--- config.mk ---
export PLATFORM = asap7
export DESIGN_NAME = muldiv_sequencer
export DESIGN_NICKNAME = d
export VERILOG_FILES = /design/src/rtl/muldiv_sequencer_pkg.sv /design/src/rtl/muldiv_step.sv /design/src/rtl/muldiv_sequencer.sv
export SDC_FILE = /design/constraint.sdc
export NUM_CORES = 1
export LEC_CHECK = 0
export BUFFER_PORTS_ARGS = -buffer_cell BUFx2_ASAP7_75t_R
export CAP_MARGIN = 20
export CORE_MARGIN = 2.5
export CORE_UTILIZATION = 25
export CORNER = TC
export DETAILED_ROUTE_END_ITERATION = 6
export GPL_TIMING_DRIVEN = 1
export SYNTH_ARGS = -nofsm -noshare
export SYNTH_HDL_FRONTEND = slang
export SYNTH_SLANG_ARGS = --single-unit
--- constraint.sdc ---
# times in ps, capacitances in fF
create_clock -name clk -period 600 [get_ports clk]
set_clock_uncertainty 5 [all_clocks]
set_input_delay 150 -clock clk [delete_from_list [all_inputs] [get_ports clk]]
set_output_delay 150 -clock clk [all_outputs]
set_load 5 [all_outputs]
--- src/rtl/muldiv_sequencer_pkg.sv ---
// +----------------------------------------------------------------------+
// | muldiv_sequencer_pkg : shared types and constants for the MULTU/DIVU |
// | Rev 1.0                                                              |
// +----------------------------------------------------------------------+
`default_nettype none

package muldiv_sequencer_pkg;

  localparam int WIDTH_DEFAULT = 32;
  localparam int CNT_W_DEFAULT = $clog2(WIDTH_DEFAULT) + 1;

  localparam logic OP_MULTU = 1'b0;
  localparam logic OP_DIVU  = 1'b1;

  typedef enum logic [1:0] {
    ST_IDLE = 2'd0,
    ST_RUN  = 2'd1,
    ST_DONE = 2'd2
  } state_t;

  function automatic int cnt_width(input int w);
    return $clog2(w) + 1;
  endfunction

endpackage

`default_nettype wire

--- src/rtl/muldiv_step.sv ---
// +----------------------------------------------------------------------+
// | muldiv_step : one combinational shift-add / restoring-divide step    |
// | Rev 1.0                                                              |
// +----------------------------------------------------------------------+
`default_nettype none

module muldiv_step
  import muldiv_sequencer_pkg::*;
#(
  parameter int WIDTH = WIDTH_DEFAULT
) (
  input  logic             op,
  input  logic [WIDTH-1:0] acc_hi,
  input  logic [WIDTH-1:0] acc_lo,
  input  logic [WIDTH-1:0] b,
  output logic [WIDTH-1:0] nxt_hi,
  output logic [WIDTH-1:0] nxt_lo
);

  logic [WIDTH:0]   mul_sum;
  logic [WIDTH:0]   rem_sh;
  logic [WIDTH-1:0] diff;
  logic             rem_ge;

  always_comb begin
    mul_sum = {1'b0, acc_hi} + (acc_lo[0] ? {1'b0, b} : '0);
    rem_sh  = {acc_hi, acc_lo[WIDTH-1]};
    rem_ge  = (rem_sh >= {1'b0, b});
    // When rem_sh >= b the true difference is below 2^WIDTH, so a WIDTH-bit subtract is exact.
    diff    = rem_sh[WIDTH-1:0] - b;

    if (op == OP_MULTU) begin
      nxt_hi = mul_sum[WIDTH:1];
      nxt_lo = {mul_sum[0], acc_lo[WIDTH-1:1]};
    end else if (rem_ge) begin
      nxt_hi = diff;
      nxt_lo = {acc_lo[WIDTH-2:0], 1'b1};
    end else begin
      nxt_hi = rem_sh[WIDTH-1:0];
      nxt_lo = {acc_lo[WIDTH-2:0], 1'b0};
    end
  end

endmodule

`default_nettype wire

--- src/rtl/muldiv_sequencer.sv ---
// +----------------------------------------------------------------------+
// | muldiv_sequencer : multi-cycle MULTU/DIVU sequencer owning HI/LO     |
// | Rev 1.0                                                              |
// +----------------------------------------------------------------------+
`default_nettype none

module muldiv_sequencer
  import muldiv_sequencer_pkg::*;
#(
  parameter int WIDTH = WIDTH_DEFAULT
) (
  input  logic             clk,
  input  logic             reset,
  input  logic             start,
  input  logic             op,
  input  logic [WIDTH-1:0] srca,
  input  logic [WIDTH-1:0] srcb,
  input  logic             wr_hi,
  input  logic             wr_lo,
  input  logic [WIDTH-1:0] wdata,
  output logic             busy,
  output logic             done,
  output logic [WIDTH-1:0] hi,
  output logic [WIDTH-1:0] lo
);

  localparam int                CNT_W = cnt_width(WIDTH);
  localparam logic [CNT_W-1:0]  LAST  = CNT_W'(WIDTH - 1);

  state_t           state_q,  state_d;
  logic [CNT_W-1:0] cnt_q,    cnt_d;
  logic             op_q,     op_d;
  logic [WIDTH-1:0] b_q,      b_d;
  logic [WIDTH-1:0] acc_hi_q, acc_hi_d;
  logic [WIDTH-1:0] acc_lo_q, acc_lo_d;
  logic [WIDTH-1:0] hi_q,     hi_d;
  logic [WIDTH-1:0] lo_q,     lo_d;
  logic             busy_q,   busy_d;
  logic             done_q,   done_d;

  logic [WIDTH-1:0] step_hi;
  logic [WIDTH-1:0] step_lo;

  muldiv_step #(
    .WIDTH (WIDTH)
  ) u_step (
    .op     (op_q),
    .acc_hi (acc_hi_q),
    .acc_lo (acc_lo_q),
    .b      (b_q),
    .nxt_hi (step_hi),
    .nxt_lo (step_lo)
  );

  always_comb begin
    state_d  = state_q;
    cnt_d    = cnt_q;
    op_d     = op_q;
    b_d      = b_q;
    acc_hi_d = acc_hi_q;
    acc_lo_d = acc_lo_q;
    hi_d     = hi_q;
    lo_d     = lo_q;
    busy_d   = busy_q;
    done_d   = 1'b0;

    case (state_q)
      ST_IDLE: begin
        if (start) begin
          // Multiply keeps the multiplier in the low half; divide keeps the dividend there.
          op_d     = op;
          b_d      = (op == OP_MULTU) ? srca : srcb;
          acc_hi_d = '0;
          acc_lo_d = (op == OP_MULTU) ? srcb : srca;
          cnt_d    = '0;
          busy_d   = 1'b1;
          state_d  = ST_RUN;
        end else begin
          if (wr_hi) hi_d = wdata;
          if (wr_lo) lo_d = wdata;
        end
      end
      ST_RUN: begin
        acc_hi_d = step_hi;
        acc_lo_d = step_lo;
        cnt_d    = cnt_q + 1'b1;
        if (cnt_q == LAST) begin
          hi_d    = step_hi;
          lo_d    = step_lo;
          busy_d  = 1'b0;
          done_d  = 1'b1;
          state_d = ST_DONE;
        end
      end
      ST_DONE: begin
        state_d = ST_IDLE;
      end
      default: begin
        busy_d  = 1'b0;
        state_d = ST_IDLE;
      end
    endcase
  end

  always_ff @(posedge clk) begin
    if (reset) begin
      state_q  <= ST_IDLE;
      cnt_q    <= '0;
      op_q     <= OP_MULTU;
      b_q      <= '0;
      acc_hi_q <= '0;
      acc_lo_q <= '0;
      hi_q     <= '0;
      lo_q     <= '0;
      busy_q   <= 1'b0;
      done_q   <= 1'b0;
    end else begin
      state_q  <= state_d;
      cnt_q    <= cnt_d;
      op_q     <= op_d;
      b_q      <= b_d;
      acc_hi_q <= acc_hi_d;
      acc_lo_q <= acc_lo_d;
      hi_q     <= hi_d;
      lo_q     <= lo_d;
      busy_q   <= busy_d;
      done_q   <= done_d;
    end
  end

  assign busy = busy_q;
  assign done = done_q;
  assign hi   = hi_q;
  assign lo   = lo_q;

endmodule

`default_nettype wire
--- asap7_excerpts/config.mk ---
# From asap7/config.mk (excerpt)
# The design's config.mk overrides what is set with ?=.
export DONT_USE_CELLS          = *x1p*_ASAP7* *xp*_ASAP7*
export DONT_USE_CELLS          += SDF* ICG*
export IO_PLACER_H             ?= M4
export IO_PLACER_V             ?= M5
export MIN_ROUTING_LAYER       ?= M2
export MIN_CLK_ROUTING_LAYER   ?= M4
export MAX_ROUTING_LAYER       ?= M7
--- asap7_excerpts/tech.lef ---
# From asap7/lef/asap7_tech_1x_201209.lef (excerpt)
LAYER M2
  TYPE ROUTING ;
  DIRECTION HORIZONTAL ;
  WIDTH 0.018 ;
  PITCH 0.045 0.036 ;
END M2
LAYER M3
  TYPE ROUTING ;
  DIRECTION VERTICAL ;
  PITCH 0.036 ;
  WIDTH 0.018 ;
END M3
LAYER M4
  TYPE ROUTING ;
  DIRECTION HORIZONTAL ;
  PITCH 0.048 ;
  WIDTH 0.024 ;
END M4
LAYER M5
  TYPE ROUTING ;
  DIRECTION VERTICAL ;
  PITCH 0.048 ;
  WIDTH 0.024 ;
END M5
LAYER M6
  TYPE ROUTING ;
  DIRECTION HORIZONTAL ;
  PITCH 0.064 ;
  WIDTH 0.032 ;
END M6
LAYER M7
  TYPE ROUTING ;
  DIRECTION VERTICAL ;
  PITCH 0.064 ;
  WIDTH 0.032 ;
  TYPE ROUTING ;
  DIRECTION VERTICAL ;
END M7
# From asap7/lef/asap7sc7p5t_28_R_1x_220121a.lef (excerpt)
SITE asap7sc7p5t
  CLASS CORE ;
  SIZE 0.054 BY 0.270 ;
END asap7sc7p5t
--- asap7_excerpts/setRC.tcl ---
# From asap7/setRC.tcl (excerpt)
# Resistance in kohm and capacitance in fF, per um of wire. Final timing uses extracted values instead.
set_layer_rc -layer M2 -resistance 4.62311E-02 -capacitance 1.84542E-01
set_layer_rc -layer M3 -resistance 3.63251E-02 -capacitance 1.53955E-01
set_layer_rc -layer M4 -resistance 2.03083E-02 -capacitance 1.89434E-01
set_layer_rc -layer M5 -resistance 1.93005E-02 -capacitance 1.71593E-01
set_layer_rc -layer M6 -resistance 1.18619E-02 -capacitance 1.76146E-01
set_layer_rc -layer M7 -resistance 1.25311E-02 -capacitance 1.47030E-01
set_wire_rc -signal -resistance 3.23151E-02 -capacitance 1.73323E-01
set_wire_rc -clock -resistance 5.13971E-02 -capacitance 1.44549E-01
--- asap7_excerpts/cells.lib ---
/* Parts of the Liberty data used for synthesis and timing (excerpt, values as in the source).
   Cells: for some kinds of gate, the type with the most instances after synthesis of the first run.
   It also covers part of the worst setup path after layout of the first run. Delay tables are given
   for some arcs of that path, cut to the rows and columns near its slews and loads. Where several
   tables fit an arc's edges, the slowest sets its delay; tables that set no delay on this path are
   left out. Units and nominal conditions, the same in each file, are given once. Other cells,
   attributes and tables are omitted. */
/* asap7/lib/NLDM/asap7sc7p5t_AO_RVT_TT_nldm_211120.lib.gz */
library (asap7sc7p5t_AO_RVT_TT_nldm_211120) {
  delay_model : table_lookup;
  capacitive_load_unit (1,ff);
  leakage_power_unit : "1pW";
  time_unit : "1ps";
  voltage_unit : "1V";
  input_threshold_pct_fall : 50;
  input_threshold_pct_rise : 50;
  nom_temperature : 25;
  nom_voltage : 0.7;
  output_threshold_pct_fall : 50;
  output_threshold_pct_rise : 50;
  slew_lower_threshold_pct_fall : 10;
  slew_lower_threshold_pct_rise : 10;
  slew_upper_threshold_pct_fall : 90;
  slew_upper_threshold_pct_rise : 90;
  operating_conditions (PVT_0P7V_25C) {
    process : 1;
    temperature : 25;
    voltage : 0.7;
  }
  lu_table_template (delay_template_7x7_x1) {
    variable_1 : input_net_transition;
    variable_2 : total_output_net_capacitance;
  }
  cell (AO21x1_ASAP7_75t_R) {
    area : 0.08748;
    leakage_power () {
      value : 121.333;
    }
    pin (Y) {
      direction : output;
      function : "(A1 * A2) + (B)";
      timing () {
        related_pin : "B";
        timing_sense : positive_unate;
        timing_type : combinational;
        when : "(!A1 * A2)";
        cell_fall (delay_template_7x7_x1) {
          index_1 ("10, 20, 40");
          index_2 ("1.44, 2.88, 5.76");
          values ( \
            "25.1099, 30.3734, 40.0511", \
            "27.6486, 32.9208, 42.6057", \
            "32.0751, 37.433, 47.1668" \
          );
        }
      }
    }
    pin (A1) {
      direction : input;
      capacitance : 0.556025;
    }
    pin (A2) {
      direction : input;
      capacitance : 0.57002;
    }
    pin (B) {
      direction : input;
      capacitance : 0.570737;
    }
  }
}
/* asap7/lib/NLDM/asap7sc7p5t_INVBUF_RVT_TT_nldm_220122.lib.gz */
library (asap7sc7p5t_INVBUF_RVT_TT_nldm_211120) {
  cell (INVx1_ASAP7_75t_R) {
    area : 0.04374;
    leakage_power () {
      value : 51.1588;
    }
    pin (Y) {
      direction : output;
      function : "!A";
    }
    pin (A) {
      direction : input;
      capacitance : 0.619928;
    }
  }
}
/* asap7/lib/NLDM/asap7sc7p5t_OA_RVT_TT_nldm_211120.lib.gz */
library (asap7sc7p5t_OA_RVT_TT_nldm_211120) {
  lu_table_template (delay_template_7x7_x1) {
    variable_1 : input_net_transition;
    variable_2 : total_output_net_capacitance;
  }
  cell (OA211x2_ASAP7_75t_R) {
    area : 0.11664;
    leakage_power () {
      value : 158.446;
    }
    pin (Y) {
      direction : output;
      function : "(A1 * B * C) + (A2 * B * C)";
    }
    pin (A1) {
      direction : input;
      capacitance : 0.488092;
    }
    pin (A2) {
      direction : input;
      capacitance : 0.516908;
    }
    pin (B) {
      direction : input;
      capacitance : 0.393812;
    }
    pin (C) {
      direction : input;
      capacitance : 0.404454;
    }
  }
  cell (OA21x2_ASAP7_75t_R) {
    area : 0.10206;
    pin (Y) {
      direction : output;
      function : "(A1 * B) + (A2 * B)";
      timing () {
        related_pin : "A2";
        timing_sense : positive_unate;
        timing_type : combinational;
        cell_fall (delay_template_7x7_x1) {
          index_1 ("10, 20");
          index_2 ("1.44, 2.88, 5.76");
          values ( \
            "25.1128, 28.5773, 34.3032", \
            "28.2634, 31.7266, 37.4671" \
          );
        }
      }
    }
    pin (A1) {
      direction : input;
      capacitance : 0.554684;
    }
    pin (A2) {
      direction : input;
      capacitance : 0.584891;
    }
    pin (B) {
      direction : input;
      capacitance : 0.572654;
    }
  }
}
/* asap7/lib/NLDM/asap7sc7p5t_SEQ_RVT_TT_nldm_220123.lib */
library (asap7sc7p5t_SEQ_RVT_TT_nldm_220123) {
  lu_table_template (delay_template_7x7) {
    variable_1 : input_net_transition;
    variable_2 : total_output_net_capacitance;
  }
  cell (DFFHQNx1_ASAP7_75t_R) {
    area : 0.2916;
    leakage_power () {
      value : 229.737;
    }
    pin (QN) {
      direction : output;
      function : "IQN";
    }
    pin (CLK) {
      direction : input;
      capacitance : 0.474736;
    }
    pin (D) {
      direction : input;
      capacitance : 0.558822;
    }
    ff (IQN,IQNN) {
      clocked_on : "CLK";
      next_state : "!D";
    }
  }
  cell (DFFHQNx3_ASAP7_75t_R) {
    area : 0.32076;
    pin (QN) {
      direction : output;
      function : "IQN";
      timing () {
        related_pin : "CLK";
        timing_sense : non_unate;
        timing_type : rising_edge;
        cell_fall (delay_template_7x7) {
          index_1 ("10, 20");
          index_2 ("2.88, 5.76, 11.52");
          values ( \
            "72.3184, 80.1993, 92.085", \
            "75.6469, 83.527, 95.4134" \
          );
        }
      }
    }
    pin (CLK) {
      direction : input;
      capacitance : 0.475262;
    }
    pin (D) {
      direction : input;
      capacitance : 0.55868;
    }
    ff (IQN,IQNN) {
      clocked_on : "CLK";
      next_state : "!D";
    }
  }
}
/* asap7/lib/NLDM/asap7sc7p5t_SIMPLE_RVT_TT_nldm_211120.lib.gz */
library (asap7sc7p5t_SIMPLE_RVT_TT_nldm_211120) {
  lu_table_template (delay_template_7x7_x1) {
    variable_1 : input_net_transition;
    variable_2 : total_output_net_capacitance;
  }
  cell (AND2x2_ASAP7_75t_R) {
    area : 0.08748;
    leakage_power () {
      value : 149.786;
    }
    pin (Y) {
      direction : output;
      function : "(A * B)";
    }
    pin (A) {
      direction : input;
      capacitance : 0.483326;
    }
    pin (B) {
      direction : input;
      capacitance : 0.526322;
    }
  }
  cell (AND5x1_ASAP7_75t_R) {
    area : 0.11664;
    pin (Y) {
      direction : output;
      function : "(A * B * C * D * E)";
      timing () {
        related_pin : "C";
        timing_sense : positive_unate;
        timing_type : combinational;
        cell_fall (delay_template_7x7_x1) {
          index_1 ("20, 40");
          index_2 ("5.76, 11.52, 23.04");
          values ( \
            "42.9725, 61.7682, 99.1529", \
            "49.6926, 68.4965, 105.904" \
          );
        }
      }
    }
    pin (A) {
      direction : input;
      capacitance : 0.515454;
    }
    pin (B) {
      direction : input;
      capacitance : 0.467662;
    }
    pin (C) {
      direction : input;
      capacitance : 0.466734;
    }
    pin (D) {
      direction : input;
      capacitance : 0.468173;
    }
    pin (E) {
      direction : input;
      capacitance : 0.505024;
    }
  }
  cell (OR5x1_ASAP7_75t_R) {
    area : 0.11664;
    pin (Y) {
      direction : output;
      function : "(A) + (B) + (C) + (D) + (E)";
      timing () {
        related_pin : "A";
        timing_sense : positive_unate;
        timing_type : combinational;
        cell_fall (delay_template_7x7_x1) {
          index_1 ("80, 160");
          index_2 ("0.72, 1.44, 2.88");
          values ( \
            "54.0777, 58.7202, 66.1094", \
            "67.3983, 72.0429, 79.4528" \
          );
        }
      }
    }
    pin (A) {
      direction : input;
      capacitance : 0.516661;
    }
    pin (B) {
      direction : input;
      capacitance : 0.469667;
    }
    pin (C) {
      direction : input;
      capacitance : 0.468006;
    }
    pin (D) {
      direction : input;
      capacitance : 0.468636;
    }
    pin (E) {
      direction : input;
      capacitance : 0.505944;
    }
  }
  cell (XNOR2x1_ASAP7_75t_R) {
    area : 0.17496;
    pin (Y) {
      direction : output;
      function : "(A * B) + (!A * !B)";
      timing () {
        related_pin : "B";
        timing_sense : positive_unate;
        timing_type : combinational;
        when : "A";
        cell_fall (delay_template_7x7_x1) {
          index_1 ("10, 20");
          index_2 ("0.72, 1.44");
          values ( \
            "19.1761, 21.5968", \
            "22.696, 25.1206" \
          );
        }
      }
    }
    pin (A) {
      direction : input;
      capacitance : 1.51956;
    }
    pin (B) {
      direction : input;
      capacitance : 1.51635;
    }
  }
}
Yosys cells after proc, flatten, opt, wreduce, memory -nomap -nowiden
Cells that the tools add are included.

word-level totals
  register bits after elaboration = 171
  bits in latches = 0
  bits in writable memories = 0
  ROM bits = 0
  input bits = 102
  output and inout port bits = 66
  memories = 0

cells by class
  $add $sub $neg = 3
  multipliers = 0
  divide/modulo/power cells = 0
  $lt $le $gt $ge = 1
  equality and inequality tests = 8
  shifts and indexed selects = 0
  muxes and demuxes = 28
  bitwise operators = 2
  reduce and logical (&&, ||, !) cells = 9

operator list
  operator                                              number
  2-to-1 mux 32 bit                                     14
  one-hot mux 32 bit (2 select lines)                   4
  adder 32 x 33 -> 33 bit                               1
  greater-or-equal comparator 33 x 32 -> 1 bit          1
  subtractor 32 bit                                     1
  one-hot mux 6 bit (2 select lines)                    1
  != test 2 bit (second input constant)                 5
  AND reduction 4 bit                                   2
  adder 6 x 1 -> 6 bit (second input constant)          1
  equality test 6 x 5 -> 1 bit (second input constant)  1
  2-to-1 mux 6 bit                                      1
  AND reduction 2 bit                                   3
  2-to-1 mux 1 bit                                      4
  2-to-1 mux 2 bit                                      2
  one-hot mux 2 bit (2 select lines)                    1
  one-hot mux 1 bit (3 select lines)                    1
  AND reduction 3 bit                                   1
  equality test 2 x 1 -> 1 bit (second input constant)  1
  equality test 2 bit (second input constant)           1
  zero test 2 bit                                       1
  inverter 1 bit                                        2
  nonzero test 2 bit                                    1
  OR reduction 2 bit                                    1

Logic depth before layout (Yosys ltp)
Gate-level depths: netlist of the first run.

  depth after elaboration = 5
  gate-level depth with buffers = 18

By module
From an unflattened synthesis of the first run, not the netlist that was laid out.

second synthesis, totals
  cells, all modules = 2,087
  area total of the unflattened synthesis = 241.532 um2

modules (own cells, without submodules)
  module            instances  cells an instance  area each (um2)  seq. area each (um2)
  muldiv_sequencer  1          1,130              139.108          49.864
  muldiv_step       1          957                102.424          0.000

Worst setup path before layout of the first run
Ideal clock, no wire load.

  path type = flip-flop to flip-flop
  start = register acc_lo_q[0]
  end = register acc_hi_q[25]
  library setup time = 5.7 ps
  data arrival time = 581.4 ps
  data required time = 589.3 ps
  slack = 7.9 ps
  cell stages (with the launch flop) = 19
  buffers on the path = 6
  clock period less this slack = 592.1 ps
  cells stage by stage = DFFHQNx1 BUFx6f BUFx6f BUFx3 BUFx2 BUFx2 BUFx2 OR2x2 FAx1 INVx1 OR4x1 OA21x2 AO21x1 AO21x1 OA21x2 OR3x1 OA211x2 AO221x1 OA21x2

on the way
  longest elaborated chain between the ends = 4

ends and longest elaborated chain
  element                              RTL line                 RTL
  start: declaration                   muldiv_sequencer.sv:35   logic [WIDTH-1:0] acc_lo_q, acc_lo_d;
  start signal: assignment             muldiv_sequencer.sv:123  acc_lo_q <= acc_lo_d;
  2-to-1 mux 32 bit                    muldiv_step.sv:26        mul_sum = {1'b0, acc_hi} + (acc_lo[0] ? {1'b0, b} : '0);
  adder 32 x 33 -> 33 bit              muldiv_step.sv:26
  2-to-1 mux 32 bit                    muldiv_step.sv:32        if (op == OP_MULTU) begin
  one-hot mux 32 bit (2 select lines)  muldiv_sequencer.sv:67   case (state_q)
  end signal: assignment               muldiv_sequencer.sv:122  acc_hi_q <= acc_hi_d;
  end: declaration                     muldiv_sequencer.sv:34   logic [WIDTH-1:0] acc_hi_q, acc_hi_d;

No other way between the ends.
A chain may end at the register's enable or synchronous reset.

Worst setup path in the final report of the first run
  start = register acc_lo_q[0]
  end = register hi_q[22] (netlist: hi[22])

on the way
  longest elaborated chain between the ends = 5

ends and longest elaborated chain
  element                              RTL line                 RTL
  2-to-1 mux 32 bit                    muldiv_step.sv:26
  adder 32 x 33 -> 33 bit              muldiv_step.sv:26
  2-to-1 mux 32 bit                    muldiv_step.sv:32
  2-to-1 mux 32 bit                    muldiv_sequencer.sv:87   if (cnt_q == LAST) begin
  one-hot mux 32 bit (2 select lines)  muldiv_sequencer.sv:67
  end signal: assignment               muldiv_sequencer.sv:124  hi_q <= hi_d;
  end: declaration                     muldiv_sequencer.sv:36   logic [WIDTH-1:0] hi_q, hi_d;

No other way between the ends. The select of a mux whose other input is x is not followed.

Cells and area after synthesis of the first run, for the excerpt's cell types
cells by type
  cell                           number  area (um2)
  AND2x2                         205     17.933
  AO21x1                         200     17.496
  OA211x2                        175     20.412
  INVx1                          172     7.523
  DFFHQNx1                       171     49.864
  OA21x2                         143     14.595
  OR5x1                          19      2.216
  XNOR2x1                        11      1.925
  AND5x1                         4       0.467
  types not in the excerpt (41)  998     110.487
  all cells                      2,098   242.917

Slew, load and delay along the final worst setup path of the first run
With extracted wires. A load is pins plus wire; the timer also models wire resistance, so a delay can differ from the table's value at that load.

launch
  path type = flip-flop to flip-flop
  clock arrival at the launching flip-flop = 91.9 ps

arcs
  cell      pins     transitions  wire delay to the input (ps)  input slew (ps)  output load (fF)  cell delay (ps)  output arrival (ps)
  DFFHQNx3  CLK->QN  rise->fall   0.0                           14.4             4.03              76.8             168.7
  BUFx6f    A->Y     fall->fall   0.3                           35.4             76.80             41.3             210.2
  OR5x1     A->Y     fall->fall   34.3                          148.0            0.45              63.7             308.2
  OA211x2   C->Y     fall->fall   0.0                           16.4             4.31              47.9             356.2
  OR4x1     A->Y     fall->fall   0.6                           26.3             1.27              39.7             396.5
  OR4x1     D->Y     fall->fall   0.1                           18.2             1.78              44.8             441.3
  AND5x1    C->Y     fall->fall   0.3                           22.2             3.74              36.7             478.3
  AO21x1    B->Y     fall->fall   0.7                           30.9             1.59              30.6             509.6
  XNOR2x1   B->Y     fall->fall   0.1                           16.0             1.36              23.4             533.1
  AO222x2   B2->Y    fall->fall   0.2                           15.5             0.66              42.6             575.9
  OA21x2    A2->Y    fall->fall   0.0                           14.9             0.62              24.7             600.6

at the end point
  data arrival time = 600.7 ps
  data required time = 669.5 ps
  slack = 68.9 ps

==> metrics.log, run 1 <==
INFO  metric critical_path_arrival = around 600 ps
INFO  metric holdBufCountCts = 0
INFO  metric utilization = 0.275
INFO  metric run_status = completed
INFO  metric worstSetupEndpointType = flip-flop
INFO  metric first_pass_grt_wire_length = 11100 um
INFO  metric clk-insertion-delay-late = about 97 ps
INFO  metric syn-num-nets = 2202
INFO  metric reg2reg_setup_slack = 69 ps
INFO  metric yosysWarningCount = 1
INFO  metric port_buf_inserts = 167
INFO  metric post-route-worst-setup-slack = 68.9 ps
INFO  metric post_synth.cell_area_avg = 0.116 um2
INFO  metric unrepaired_setup_endpoints_after_global_routing = false
INFO  metric ys_types = 50
INFO  metric synthCells = between 2000 and 2500
INFO  metric chipWidth = around 36 um
INFO  metric grt_pass1_vias = 17400
INFO  metric multi_input_comb_area = 170 um2
INFO  metric routedWlPerCell = 3.18 um
INFO  metric yosys_register_bits = 171
INFO  metric detail_route.iter0.violations = 646
INFO  metric tritoncts = done
INFO  metric initial_utilization = 0.254
INFO  metric core_area = 957 um2
INFO  metric number_of_h_tree_branching_levels = 4
INFO  metric clkTransAtPathRegs = 16 ps
INFO  metric leak = 254 nW
INFO  metric root_buffer = BUFx8_ASAP7_75t_R
INFO  metric worst_case_hold_slack = 56.7 ps
INFO  metric post-cts-setup-buffer-count = 0
INFO  metric final_net_count = 2261
INFO  metric ir_drop = 0.00322 V
INFO  metric dieArea = around 1300 um2
INFO  metric number_of_placement_rows = 114
INFO  metric async_s_r_ff_share_synth = 0
INFO  metric finalPower = 1.28 mW
INFO  metric report.final.hold_viol_count = 0
INFO  metric route.detailed.drc = 0
INFO  metric tritoncts.num_buffers = 17
INFO  metric viasPerCell = 8.37
INFO  metric final_min_period_over_clock_period = 0.885
INFO  metric final-seq-area = 49.9 um2
INFO  metric finalSetupViolCount = 0
INFO  metric wirelength = 7820 um
INFO  metric fin_crit = 531 ps
INFO  metric hold_end = hi[9]
INFO  metric timing.rr.start = acc_lo_q[0]
INFO  metric post_route_cells_drive_above_1_share = 0.487
INFO  metric total_power_density_per_cell_area = between 4000 and 5000 nW/um2
INFO  metric clock_sink_count = about 170
INFO  metric worst_slew_margin_rel = 0.327
INFO  metric grt_max_degree = 115
INFO  metric critical_path_required = 670 ps
INFO  metric critical_path.startpoint_type = flip-flop
INFO  metric area.growth.synth_to_final = 8.30%
INFO  metric yosysSeqAreaShare = 0.205
INFO  metric gp_congestion = 0.612
INFO  metric type_of_the_setup_path_with_the_least_slack = reg2reg
INFO  metric global_route.usage.total = 0.0687
INFO  metric max_cap_viol_count = 0
INFO  metric cts-resized-gates = 0
INFO  metric first_pass_iteration_count_of_the_detailed_router = 4
INFO  metric cell_depth_of_the_worst_min_delay_path = 1
INFO  metric ff2ff_path_depth = 10
INFO  metric ys.flop_type = DFFHQNx1_ASAP7_75t_R
INFO  metric io-pin-count = ~170
INFO  metric cts.path.max_buffers = 2
INFO  metric post_synth_instance_area = 243 um2
INFO  metric diodes = 0
INFO  metric holdCritStartpoint = hi[9]
INFO  metric antenna_left = 0
INFO  metric report.final.slew_viol_count = 0
INFO  metric holdCritPathClass = reg2reg
INFO  metric worst_r2r_endpoint = hi[22]
INFO  metric maxClockFrequency = 1880 MHz
INFO  metric dpl_worst_slack = slightly below 100 ps
INFO  metric vertical_die_dimension = 36.2 um
INFO  metric critPathMaxFanout = 82
INFO  metric detailroute.via_count = 20600
INFO  metric gr-total-overflow = 0
INFO  metric worstMarginPinSlew = 215 ps
INFO  metric totalNegativeSetupSlack = 0 ps
INFO  metric detailed_place_hpwl = around 6000 um
INFO  metric filler_cells = 4286
kinds of logic after synthesis:
group / share of synthesized area
simple gates: 0.264
fa+ha+maj: 0.0130
buf+inv: 0.0936
compound gates: 0.338
xor+xnor: 0.0859
flops: 0.205
state kept, by name (all words and copies together), names as in the netlist:
register,count
hi,32
acc_lo_q,32
lo,32
busy,1
done,1
state_q,2
b_q,32
acc_hi_q,32
op_q,1
cnt_q,6
through the flow:
step	std cells	instance area, um2
3_5_place_dp	2423	254
3_3_place_gp	2422	254
5_1_grt	2456	263
2_1_floorplan	2098	243
4_1_cts	2455	263
6_report	2456	263
synth_stat cells (all sizes together) (6+ instances only):
cell type	count	area (um2)
AO221	24	3.50
OR2	77	6.74
INV	180	8.03
OR5	19	2.22
AOI21	43	5.02
AO21	200	17.5
AOI211	11	1.92
XOR2	6	0.977
AO222	7	1.22
AO32	18	2.10
OR3	93	8.14
XNOR2	123	19.9
OR4	32	3.27
NOR2	48	4.20
AND4	23	2.35
MAJ	21	2.76
OA21	143	14.6
AND2	209	18.5
OA33	6	0.875
BUF	179	14.7
OAI21	22	2.57
NOR3	12	1.92
AO22	16	2.11
OA31	8	1.75
AO211	9	2.10
NAND2	131	11.5
AND3	44	3.85
OA22	7	1.02
DFFHQN	171	49.9
NAND3	6	0.962
OA211	175	20.4
AOI221	9	1.84
cell type report:
type                    instances  area share
repair buffers                219      0.0678
clock buffers                  26      0.0294
clock inverters                 6     0.00321
well taps                     286      0.0317
multi-input cells            1568       0.647
inverters                     180      0.0308
flip-flops and latches        171       0.190
power breakdown:
| group | total (mW) | switching [mW] | leakage (nW) | internal (mW) |
|---|---|---|---|---|
| registers | 0.401 | 0.0302 | 38.5 | 0.370 |
| clock network | 0.445 | 0.163 | 13.0 | 0.282 |
| logic | 0.437 | 0.231 | 203 | 0.206 |
| total | 1.28 | 0.424 | 254 | 0.858 |
worst max-delay path, cell delays in order (launching register included):
cell                  delay, ps
DFFHQNx3_ASAP7_75t_R         77
BUFx6f_ASAP7_75t_R           41
OR5x1_ASAP7_75t_R            64
OA211x2_ASAP7_75t_R          48
OR4x1_ASAP7_75t_R            40
OR4x1_ASAP7_75t_R            45
AND5x1_ASAP7_75t_R           37
AO21x1_ASAP7_75t_R           31
XNOR2x1_ASAP7_75t_R          23
AO222x2_ASAP7_75t_R          43
OA21x2_ASAP7_75t_R           25
routing by layer:
metal / global-route usage / vias up / wire, um
M1: - / 7507 / -
M2: 0.164 / 11500 / 3090
M3: 0.130 / 1420 / 3580
M4: 0.0277 / 178 / 945
M5: 0.0129 / 2 / 214
M6: 0 / 0 / 0
M7: 0 / - / 0
worst max path at each step:
stage                 from            to  slack [ps]  cells after the start
2_1_floorplan  acc_lo_q[0]  acc_hi_q[25]           8                     18
3_3_place_gp   acc_lo_q[0]  acc_hi_q[26]         107                     10
3_5_place_dp   acc_lo_q[0]        hi[26]          98                     10
4_1_cts        acc_lo_q[0]        hi[22]          86                     10
5_1_grt        acc_lo_q[0]        hi[22]          63                     10
6_report       acc_lo_q[0]        hi[22]          69                     10
placed cells by master, fill, tap and decap left out, drive strengths merged, types with 48 or more instances in the layout:
cell,instances
OA21,143
DFFHQN,171
AND2,209
BUF,245
AO21,200
OR3,93
NOR2,48
XNOR2,123
OA211,175
INV,185
NAND2,131
OR2,77
No activity file was read; power rests on OpenSTA's default activity.
==> inputs of run 2 (changes only) <==
--- a/config.mk
+++ b/config.mk
@@ -12,6 +12,7 @@
 export CORNER = TC
 export DETAILED_ROUTE_END_ITERATION = 6
 export GPL_TIMING_DRIVEN = 1
+export PLACE_DENSITY = 0.4
 export SYNTH_ARGS = -nofsm -noshare
 export SYNTH_HDL_FRONTEND = slang
 export SYNTH_SLANG_ARGS = --single-unit
==> run 2 against run 1 <==
  * Core utilization grew 0.21 points
  * Sequential share of layout area is 0.14 points lower
  * Largest power group is now combinational cells
  * Sequential cell count did not move
  * Non-clock buffer count grew 24
  * Die area unchanged
  * Design area increased by 0.76%
  * The run now ends with slew limit, setup timing unresolved
==> metrics.log, run 2 (same netlist as run 1, synthesis figures left out) <==
INFO  metric run_status = finished with violations (was completed)
INFO  metric failing_checks = slew limit, setup timing
INFO  metric highest_layer = M5
INFO  metric finalPower = 1.29 mW (was 1.28 mW)
INFO  metric port_buf_inserts = 167 (unchanged)
INFO  metric grt_max_degree = 115 (unchanged)
INFO  metric final_area = 265 um2 (was 263 um2)
INFO  metric critical_path_arrival = 667 ps (was 601 ps)
INFO  metric leak = 258 nW (was 254 nW)
INFO  metric worstMarginPinSlew = 337 ps (was 215 ps)
INFO  metric maxClockFrequency = 1640 MHz (was 1880 MHz)
INFO  metric core_area = 957 um2 (unchanged)
INFO  metric clk-insertion-delay-late = 96 ps (was 97 ps)
INFO  metric global_route.usage.total = 0.0800 (was 0.0687)
INFO  metric total_power_density_per_cell_area = 4850 nW/um2 (was 4870 nW/um2)
INFO  metric gp_congestion = 0.599 (was 0.612)
INFO  metric grt_pass1_vias = 17900 (was 17400)
INFO  metric first_pass_iteration_count_of_the_detailed_router = 6 (was 4)
INFO  metric max_stage_delay = 73 ps (was 77 ps)
INFO  metric dpl_worst_slack = 73.8 ps (was 97.9 ps)
INFO  metric mostFrequentLayoutCells = AND2x2_ASAP7_75t_R, AO21x1_ASAP7_75t_R, OA211x2_ASAP7_75t_R, DFFHQNx1_ASAP7_75t_R, BUFx2_ASAP7_75t_R (was AND2x2_ASAP7_75t_R, AO21x1_ASAP7_75t_R, OA211x2_ASAP7_75t_R)
INFO  metric tritoncts = done (unchanged)
INFO  metric viasPerCell = 8.42 (was 8.37)
INFO  metric critPathMaxFanout = 114 (was 82)
INFO  metric path_delay_family = simple AND/OR/NAND/NOR gates (unchanged)
INFO  metric route.detailed.drc = 0 (unchanged)
INFO  metric final_net_count = 2285 (was 2261)
INFO  metric worstSetupEndpointType = flip-flop (unchanged)
INFO  metric chipWidth = 36.2 um (unchanged)
INFO  metric timing.critical_path.cells = BUFx10 > OR2x2 > OA33x2 > AND4x1 > OR3x1 > AO21x1 > NAND2x1 > XNOR2x2 > AND2x2 > OR4x1 > AOI221x1 (was BUFx6f > OR5x1 > OA211x2 > OR4x1 > OR4x1 > AND5x1 > AO21x1 > XNOR2x1 > AO222x2 > OA21x2)
INFO  metric post-route-worst-setup-slack = -9.32 ps (was 68.9 ps)
INFO  metric final_common_cell = AND2x2_ASAP7_75t_R (unchanged)
INFO  metric final_min_period_over_clock_period = 1.02 (was 0.885)
INFO  metric post_route_cells_drive_above_1_share = 0.493 (was 0.487)
INFO  metric multi_input_comb_area = 170 um2 (unchanged)
INFO  metric unrepaired_setup_endpoints_after_global_routing = false (unchanged)
INFO  metric area.growth.synth_to_final = 9.12% (was 8.30%)
INFO  metric report.final.hold_viol_count = 0 (unchanged)
INFO  metric initial_utilization = 0.254 (unchanged)
INFO  metric dieArea = 1310 um2 (unchanged)
INFO  metric number_of_h_tree_branching_levels = 4 (unchanged)
INFO  metric vertical_die_dimension = 36.2 um (unchanged)
INFO  metric detailroute.via_count = 20900 (was 20600)
INFO  metric root_buffer = BUFx8_ASAP7_75t_R (unchanged)
INFO  metric max_cap_viol_count = 0 (unchanged)
INFO  metric first_pass_grt_wire_length = 12500 um (was 11100 um)
INFO  metric detailed_place_hpwl = 6980 um (was 6010 um)
INFO  metric routedWlPerCell = 3.66 um (was 3.18 um)
INFO  metric cts.path.max_buffers = 2 (unchanged)
INFO  metric finalSetupViolCount = 2 (was 0)
INFO  metric routedLengthm2 = 3710 um (was 3090 um)
INFO  metric post-cts-setup-buffer-count = 0 (unchanged)
INFO  metric type_of_the_setup_path_with_the_least_slack = reg2reg (unchanged)
INFO  metric diodes = 0 (unchanged)
INFO  metric clock_sink_count = 171 (unchanged)
INFO  metric io-pin-count = 168 (unchanged)
INFO  metric placement_cell_area = 256 um2 (was 254 um2)
INFO  metric route.m4.wl = 705 um (was 945 um)
INFO  metric report.final.slew_viol_count = 26 (was 0)
INFO  metric critical_path.startpoint_type = flip-flop (unchanged)
INFO  metric number_of_placement_rows = 114 (unchanged)
INFO  metric tritoncts.num_buffers = 17 (unchanged)
INFO  metric antenna_left = 0 (unchanged)
INFO  metric detail_route.iter0.violations = 486 (was 646)
INFO  metric detailroute.wirelength.m3 = 4430 um (was 3580 um)
INFO  metric critical_path_cell_with_the_highest_stage_delay = DFFHQNx3_ASAP7_75t_R (unchanged)
INFO  metric holdCritPathClass = reg2reg (unchanged)
INFO  metric filler_cells = 4505 (was 4286)
INFO  metric fin_crit = 609 ps (was 531 ps)
INFO  metric ir_drop = 0.00212 V (was 0.00322 V)
INFO  metric critical_path_buf_inv_count = 1 (unchanged)
INFO  metric critical_path_required = 657 ps (was 670 ps)
INFO  metric clkTransAtPathRegs = 16 ps (about the same)
INFO  metric gr-total-overflow = 0 (unchanged)
INFO  metric worst_slew_margin_rel = -0.0541 (was 0.327)
INFO  metric wirelength = 9080 um (was 7820 um)
INFO  metric final-seq-area = 49.9 um2 (unchanged)
## run 2: final cells by class
cell class                      count  area share
Inverter                          180      0.0306
Multi-Input combinational cell   1568       0.643
Tap cell                          286      0.0315
Clock buffer                       26      0.0277
Sequential cell                   171       0.188
Timing Repair Buffer              243      0.0752
Clock inverter                      6     0.00418
## run 2: metrics by stage
step | hold slack, ps | instances | util | TNS [ps]
after floorplan | 51.4 | 2098 | - | 0
after global placement | 56.1 | 2447 | 0.268 | 0
after detailed placement | 56.2 | 2447 | 0.268 | 0
after CTS | 56.6 | 2479 | 0.276 | 0
after global routing | 58.3 | 2480 | 0.277 | 0
final | 55.2 | 2480 | 0.277 | -17.0
## run 2: what timing repair did
item | in CTS | in global routing
gates resized for setup | 0 | 1
setup endpoints to repair | 0 | 2
hold buffers | 0 | 0
## run 2: worst paths after layout
check                           slack [ps]         from      to  cells past startpoint
worst max-delay path                    -9  acc_lo_q[0]  hi[11]                     11
worst min-delay path                    55        hi[7]   hi[7]                      1
worst max register to register          -9  acc_lo_q[0]  hi[11]                     11
worst min register to register          55        hi[7]   hi[7]                      1
## run 2: power by group
part | total, mW | internal, mW | leakage (nW) | switching [mW]
Combinational | 0.456 | 0.209 | 207 | 0.247
Sequential | 0.394 | 0.371 | 38.5 | 0.0235
Clock | 0.437 | 0.267 | 12.4 | 0.169
Total | 1.29 | 0.847 | 258 | 0.439
## run 2: routing by layer
layer | up-vias | global-route usage
M1 | 7555 | -
M2 | 12000 | 0.182
M3 | 1140 | 0.164
M4 | 153 | 0.0239
M5 | 0 | 0.0169
M6 | 0 | 0
M7 | - | 0
## run 2: worst reg2reg max path: stages, from the launching register on
cell and delay [ps]:
DFFHQNx3_ASAP7_75t_R 73, BUFx10_ASAP7_75t_R 40, OR2x2_ASAP7_75t_R 166, OA33x2_ASAP7_75t_R 45
AND4x1_ASAP7_75t_R 22, OR3x1_ASAP7_75t_R 35, AO21x1_ASAP7_75t_R 38, NAND2x1_ASAP7_75t_R 35
XNOR2x2_ASAP7_75t_R 42, AND2x2_ASAP7_75t_R 20, OR4x1_ASAP7_75t_R 48, AOI221x1_ASAP7_75t_R 20
==> inputs of run 3 (changes only) <==
--- a/config.mk
+++ b/config.mk
@@ -5,6 +5,7 @@
 export SDC_FILE = /design/constraint.sdc
 export NUM_CORES = 1
 export LEC_CHECK = 0
+export ABC_AREA = 1
 export BUFFER_PORTS_ARGS = -buffer_cell BUFx2_ASAP7_75t_R
 export CAP_MARGIN = 20
 export CORE_MARGIN = 2.5
==> run 3 against run 2 <==
  * The flow now finishes without violations
  * Highest routed layer unchanged
  * Via count shrank 10%
  * Routed wire length is 13% lower
  * Maximum frequency increased by 24%
  * First-iteration DRC count down 57%
  * Critical path depth grew 2
  * Combinational power is essentially flat
  * Die area shrank 1.6%
  * Register-to-register slack better by 120 ps
  * Clock power fell by 8.2%
  * Sequential power about the same
==> metrics.log, run 3 <==
INFO  metric tritoncts = done (unchanged)
INFO  metric cts-resized-gates = 0 (unchanged)
INFO  metric clk-insertion-delay-late = 83 ps (was 96 ps)
INFO  metric critPathMaxFanout = 41 (was 114)
INFO  metric first_pass_grt_wire_length = 11200 um (was 12500 um)
INFO  metric synth_compound_gate_area_share = 0.394 (was 0.338)
INFO  metric synth_top_area_frac = 0.209 (was 0.205)
INFO  metric post_synth.cell_area_avg = 0.110 um2 (was 0.116 um2)
INFO  metric async_s_r_ff_share_synth = 0 (unchanged)
INFO  metric holdBufCountCts = 0 (unchanged)
INFO  metric max_stage_delay = 67 ps (was 73 ps)
INFO  metric yosysSeqAreaShare = 0.209 (was 0.205)
INFO  metric synth_comb_area_leader = compound AO/OA/AOI/OAI gates (unchanged)
INFO  metric critical_path_buf_inv_count = 1 (unchanged)
INFO  metric io-pin-count = 168 (unchanged)
INFO  metric post_synthesis_adder_cell_area_fraction = 0.00336 (was 0.0130)
INFO  metric detail_route.iter0.violations = 208 (was 486)
INFO  metric total_power_density_per_cell_area = 4820 nW/um2 (was 4850 nW/um2)
INFO  metric tritoncts.num_buffers = 17 (unchanged)
INFO  metric core_area = 941 um2 (was 957 um2)
INFO  metric path_delay_family = simple AND/OR/NAND/NOR gates (unchanged)
INFO  metric ys_types = 35 (was 50)
INFO  metric utilization = 0.276 (was 0.277)
INFO  metric critical_path_cell_with_the_highest_stage_delay = DFFHQNx2_ASAP7_75t_R (was DFFHQNx3_ASAP7_75t_R)
INFO  metric final_min_period_over_clock_period = 0.817 (was 1.02)
INFO  metric largest_area_contributor_in_the_netlist = DFFHQNx1_ASAP7_75t_R (unchanged)
INFO  metric fin_crit = 490 ps (was 609 ps)
INFO  metric post_synth_main_area_contributors = DFFHQNx1_ASAP7_75t_R, AOI21x1_ASAP7_75t_R, OA21x2_ASAP7_75t_R (was DFFHQNx1_ASAP7_75t_R, OA211x2_ASAP7_75t_R, XNOR2x2_ASAP7_75t_R)
INFO  metric placement_cell_area = 251 um2 (was 256 um2)
INFO  metric internal_power = 0.778 mW (was 0.847 mW)
INFO  metric report.final.slew_viol_count = 0 (was 26)
INFO  metric switching_share = 0.379 (was 0.341)
INFO  metric setup.worst_path.start = acc_lo_q[0] (unchanged)
INFO  metric synthMostInstantiatedCell = AOI21x1_ASAP7_75t_R (was AND2x2_ASAP7_75t_R)
INFO  metric chipWidth = 35.9 um (was 36.2 um)
INFO  metric vertical_die_dimension = 35.9 um (was 36.2 um)
INFO  metric finalSetupViolCount = 0 (was 2)
INFO  metric antenna_left = 0 (unchanged)
INFO  metric cts.path.max_buffers = 2 (unchanged)
INFO  metric detailed_place_hpwl = 6430 um (was 6980 um)
INFO  metric number_of_h_tree_branching_levels = 4 (unchanged)
INFO  metric final_common_cell = AOI21x1_ASAP7_75t_R (was AND2x2_ASAP7_75t_R)
INFO  metric synth_top_cells_by_count = AOI21x1_ASAP7_75t_R, INVx1_ASAP7_75t_R, NAND2x1_ASAP7_75t_R (was AND2x2_ASAP7_75t_R, AO21x1_ASAP7_75t_R, OA211x2_ASAP7_75t_R)
INFO  metric holdCritPathClass = reg2reg (unchanged)
INFO  metric gp_congestion = 0.580 (was 0.599)
INFO  metric initial_utilization = 0.254 (about the same)
INFO  metric global_route.usage.total = 0.0724 (was 0.0800)
INFO  metric post_route_cells_drive_above_1_share = 0.286 (was 0.493)
INFO  metric power_frac_comb = 0.363 (was 0.354)
INFO  metric finalPower = 1.25 mW (was 1.29 mW)
INFO  metric clkTransAtPathRegs = 15 ps (was 16 ps)
INFO  metric type_of_the_setup_path_with_the_least_slack = reg2reg (unchanged)
INFO  metric leak = 230 nW (was 258 nW)
INFO  metric worst_path_most_repeated_cell = NAND2x1_ASAP7_75t_R
INFO  metric ir_drop = 0.00282 V (was 0.00212 V)
INFO  metric post-cts-setup-buffer-count = 0 (unchanged)
INFO  metric holdCritStartpoint = lo[0] (was hi[7])
INFO  metric totalNegativeSetupSlack = 0 ps (was -17.0 ps)
INFO  metric timing.critical_path.cells = BUFx6f > NOR2x1 > NAND2x1 > FAx1 > AOI211x1 > NOR2x1 > NAND3x2 > NAND2x1 > NAND2x1 > AO21x1 > AOI21x1 > OAI21x1 > AOI21x1 (was BUFx10 > OR2x2 > OA33x2 > AND4x1 > OR3x1 > AO21x1 > NAND2x1 > XNOR2x2 > AND2x2 > OR4x1 > AOI221x1)
INFO  metric mostFrequentLayoutCells = AOI21x1_ASAP7_75t_R, INVx1_ASAP7_75t_R, NAND2x1_ASAP7_75t_R, NOR2x1_ASAP7_75t_R, AO21x1_ASAP7_75t_R (was AND2x2_ASAP7_75t_R, AO21x1_ASAP7_75t_R, OA211x2_ASAP7_75t_R, DFFHQNx1_ASAP7_75t_R, BUFx2_ASAP7_75t_R)
INFO  metric critical_path_required = 659 ps (was 657 ps)
INFO  metric max_cap_viol_count = 0 (unchanged)
INFO  metric wirelength = 7900 um (was 9080 um)
INFO  metric final_area = 260 um2 (was 265 um2)
INFO  metric seq_power_share = 0.317 (was 0.306)
INFO  metric unrepaired_setup_endpoints_after_global_routing = false (unchanged)
INFO  metric ys.flop_type = DFFHQNx1_ASAP7_75t_R (unchanged)
INFO  metric first_pass_iteration_count_of_the_detailed_router = 4 (was 6)
INFO  metric synthCells = 2166 (was 2098)
INFO  metric worstSetupEndpointType = flip-flop (unchanged)
INFO  metric synthXorXnorAreaFrac = 0.0661 (was 0.0859)
INFO  metric gr-total-overflow = 0 (unchanged)
INFO  metric dieArea = 1290 um2 (was 1310 um2)
INFO  metric viasPerCell = 7.36 (was 8.42)
INFO  metric clock_sink_count = 171 (unchanged)
INFO  metric root_buffer = BUFx8_ASAP7_75t_R (unchanged)
INFO  metric report.final.hold_viol_count = 0 (unchanged)
INFO  metric critical_path_arrival = 549 ps (was 667 ps)
INFO  metric routedWlPerCell = 3.10 um (was 3.66 um)
INFO  metric area.growth.synth_to_final = 8.97% (was 9.12%)
INFO  metric yosys_register_bits = 171 (unchanged)
INFO  metric yosysWarningCount = 1 (unchanged)
INFO  metric worstMarginPinSlew = 216 ps (was 337 ps)
INFO  metric syn-num-nets = 2270 (was 2202)
INFO  metric power.switching = 0.476 mW (was 0.439 mW)
INFO  metric run_status = completed (was finished with violations)
INFO  metric worst_slew_margin_rel = 0.324 (was -0.0541)
INFO  metric detailroute.via_count = 18800 (was 20900)
INFO  metric final_net_count = 2359 (was 2285)
INFO  metric port_buf_inserts = 167 (unchanged)
INFO  metric number_of_placement_rows = 113 (was 114)
INFO  metric p_clk_frac = 0.320 (was 0.339)
INFO  metric timing.rr.start = acc_lo_q[0] (unchanged)
INFO  metric grt_pass1_vias = 17000 (was 17900)
INFO  metric post_synth_instance_area = 239 um2 (was 243 um2)
INFO  metric diodes = 0 (unchanged)
INFO  metric critical_path.startpoint_type = flip-flop (unchanged)
INFO  metric maxClockFrequency = 2040 MHz (was 1640 MHz)
INFO  metric simple_gate_share_of_the_synthesized_area = 0.233 (was 0.264)
INFO  metric route.detailed.drc = 0 (unchanged)
INFO  metric grt_max_degree = 78 (was 115)
run 3: cell types whose count changed after synthesis, moves of 97 or more:
cell	previous run	this run
OAI21x1_ASAP7_75t_R	22	158
NOR2x1_ASAP7_75t_R	48	227
AOI21x1_ASAP7_75t_R	43	274
NAND2x1_ASAP7_75t_R	130	236
AND2x2_ASAP7_75t_R	205	71
OA211x2_ASAP7_75t_R	175	12
INVx1_ASAP7_75t_R	172	269
run 3: kinds of logic (layout without fill, tap and decap cells):
logic type | Yosys count | after routing
flops | 171 | 171
xor+xnor | 98 | 98
buf+inv | 398 | 500
fa+ha+maj | 5 | 5
compound gates | 886 | 886
simple gates | 608 | 608
run 3: final timing paths:
path / to / slack [ps] / depth (start not counted)
hold reg to reg: lo[0] / 57 / 1
setup / recovery: acc_hi_q[31] / 110 / 13
hold / removal: lo[0] / 57 / 1
setup reg to reg: acc_hi_q[31] / 110 / 13
run 3: layout make-up:
| class | instances | area (um2) |
|---|---|---|
| well taps | 283 | 8.25 |
| inverters | 277 | 12.4 |
| repair buffers | 191 | 14.7 |
| flip-flops and latches | 171 | 49.9 |
| fillers | 4549 | 681 |
| clock buffers | 19 | 5.95 |
| clock inverters | 13 | 2.51 |
| multi-input cells | 1597 | 166 |
run 3: per-layer routing:
layer  GRT usage  up-vias  wire, um
M1             -     7244         -
M2         0.170    10700      3370
M3         0.140      745      3660
M4        0.0230      130       573
M5        0.0191        0       293
M6             0        0         0
M7             0        -         0
run 3: power groups by stage:
stage | combinational, mW | sequential (mW) | clock [mW]
after floorplan | 0.390 | 0.398 | 0
after global placement | 0.458 | 0.408 | 0
after detailed placement | 0.457 | 0.408 | 0
after CTS | 0.459 | 0.397 | 0.408
after global routing | 0.478 | 0.398 | 0.418
final | 0.455 | 0.397 | 0.401
run 3: metrics by stage:
step	worst slack, ps	hold WS (ps)	instances
after floorplan	179	53.8	2166
after global placement	118	57.4	2519
after detailed placement	108	57.1	2519
after CTS	105	57.1	2551
after global routing	83.6	59.0	2551
final	110	56.6	2551
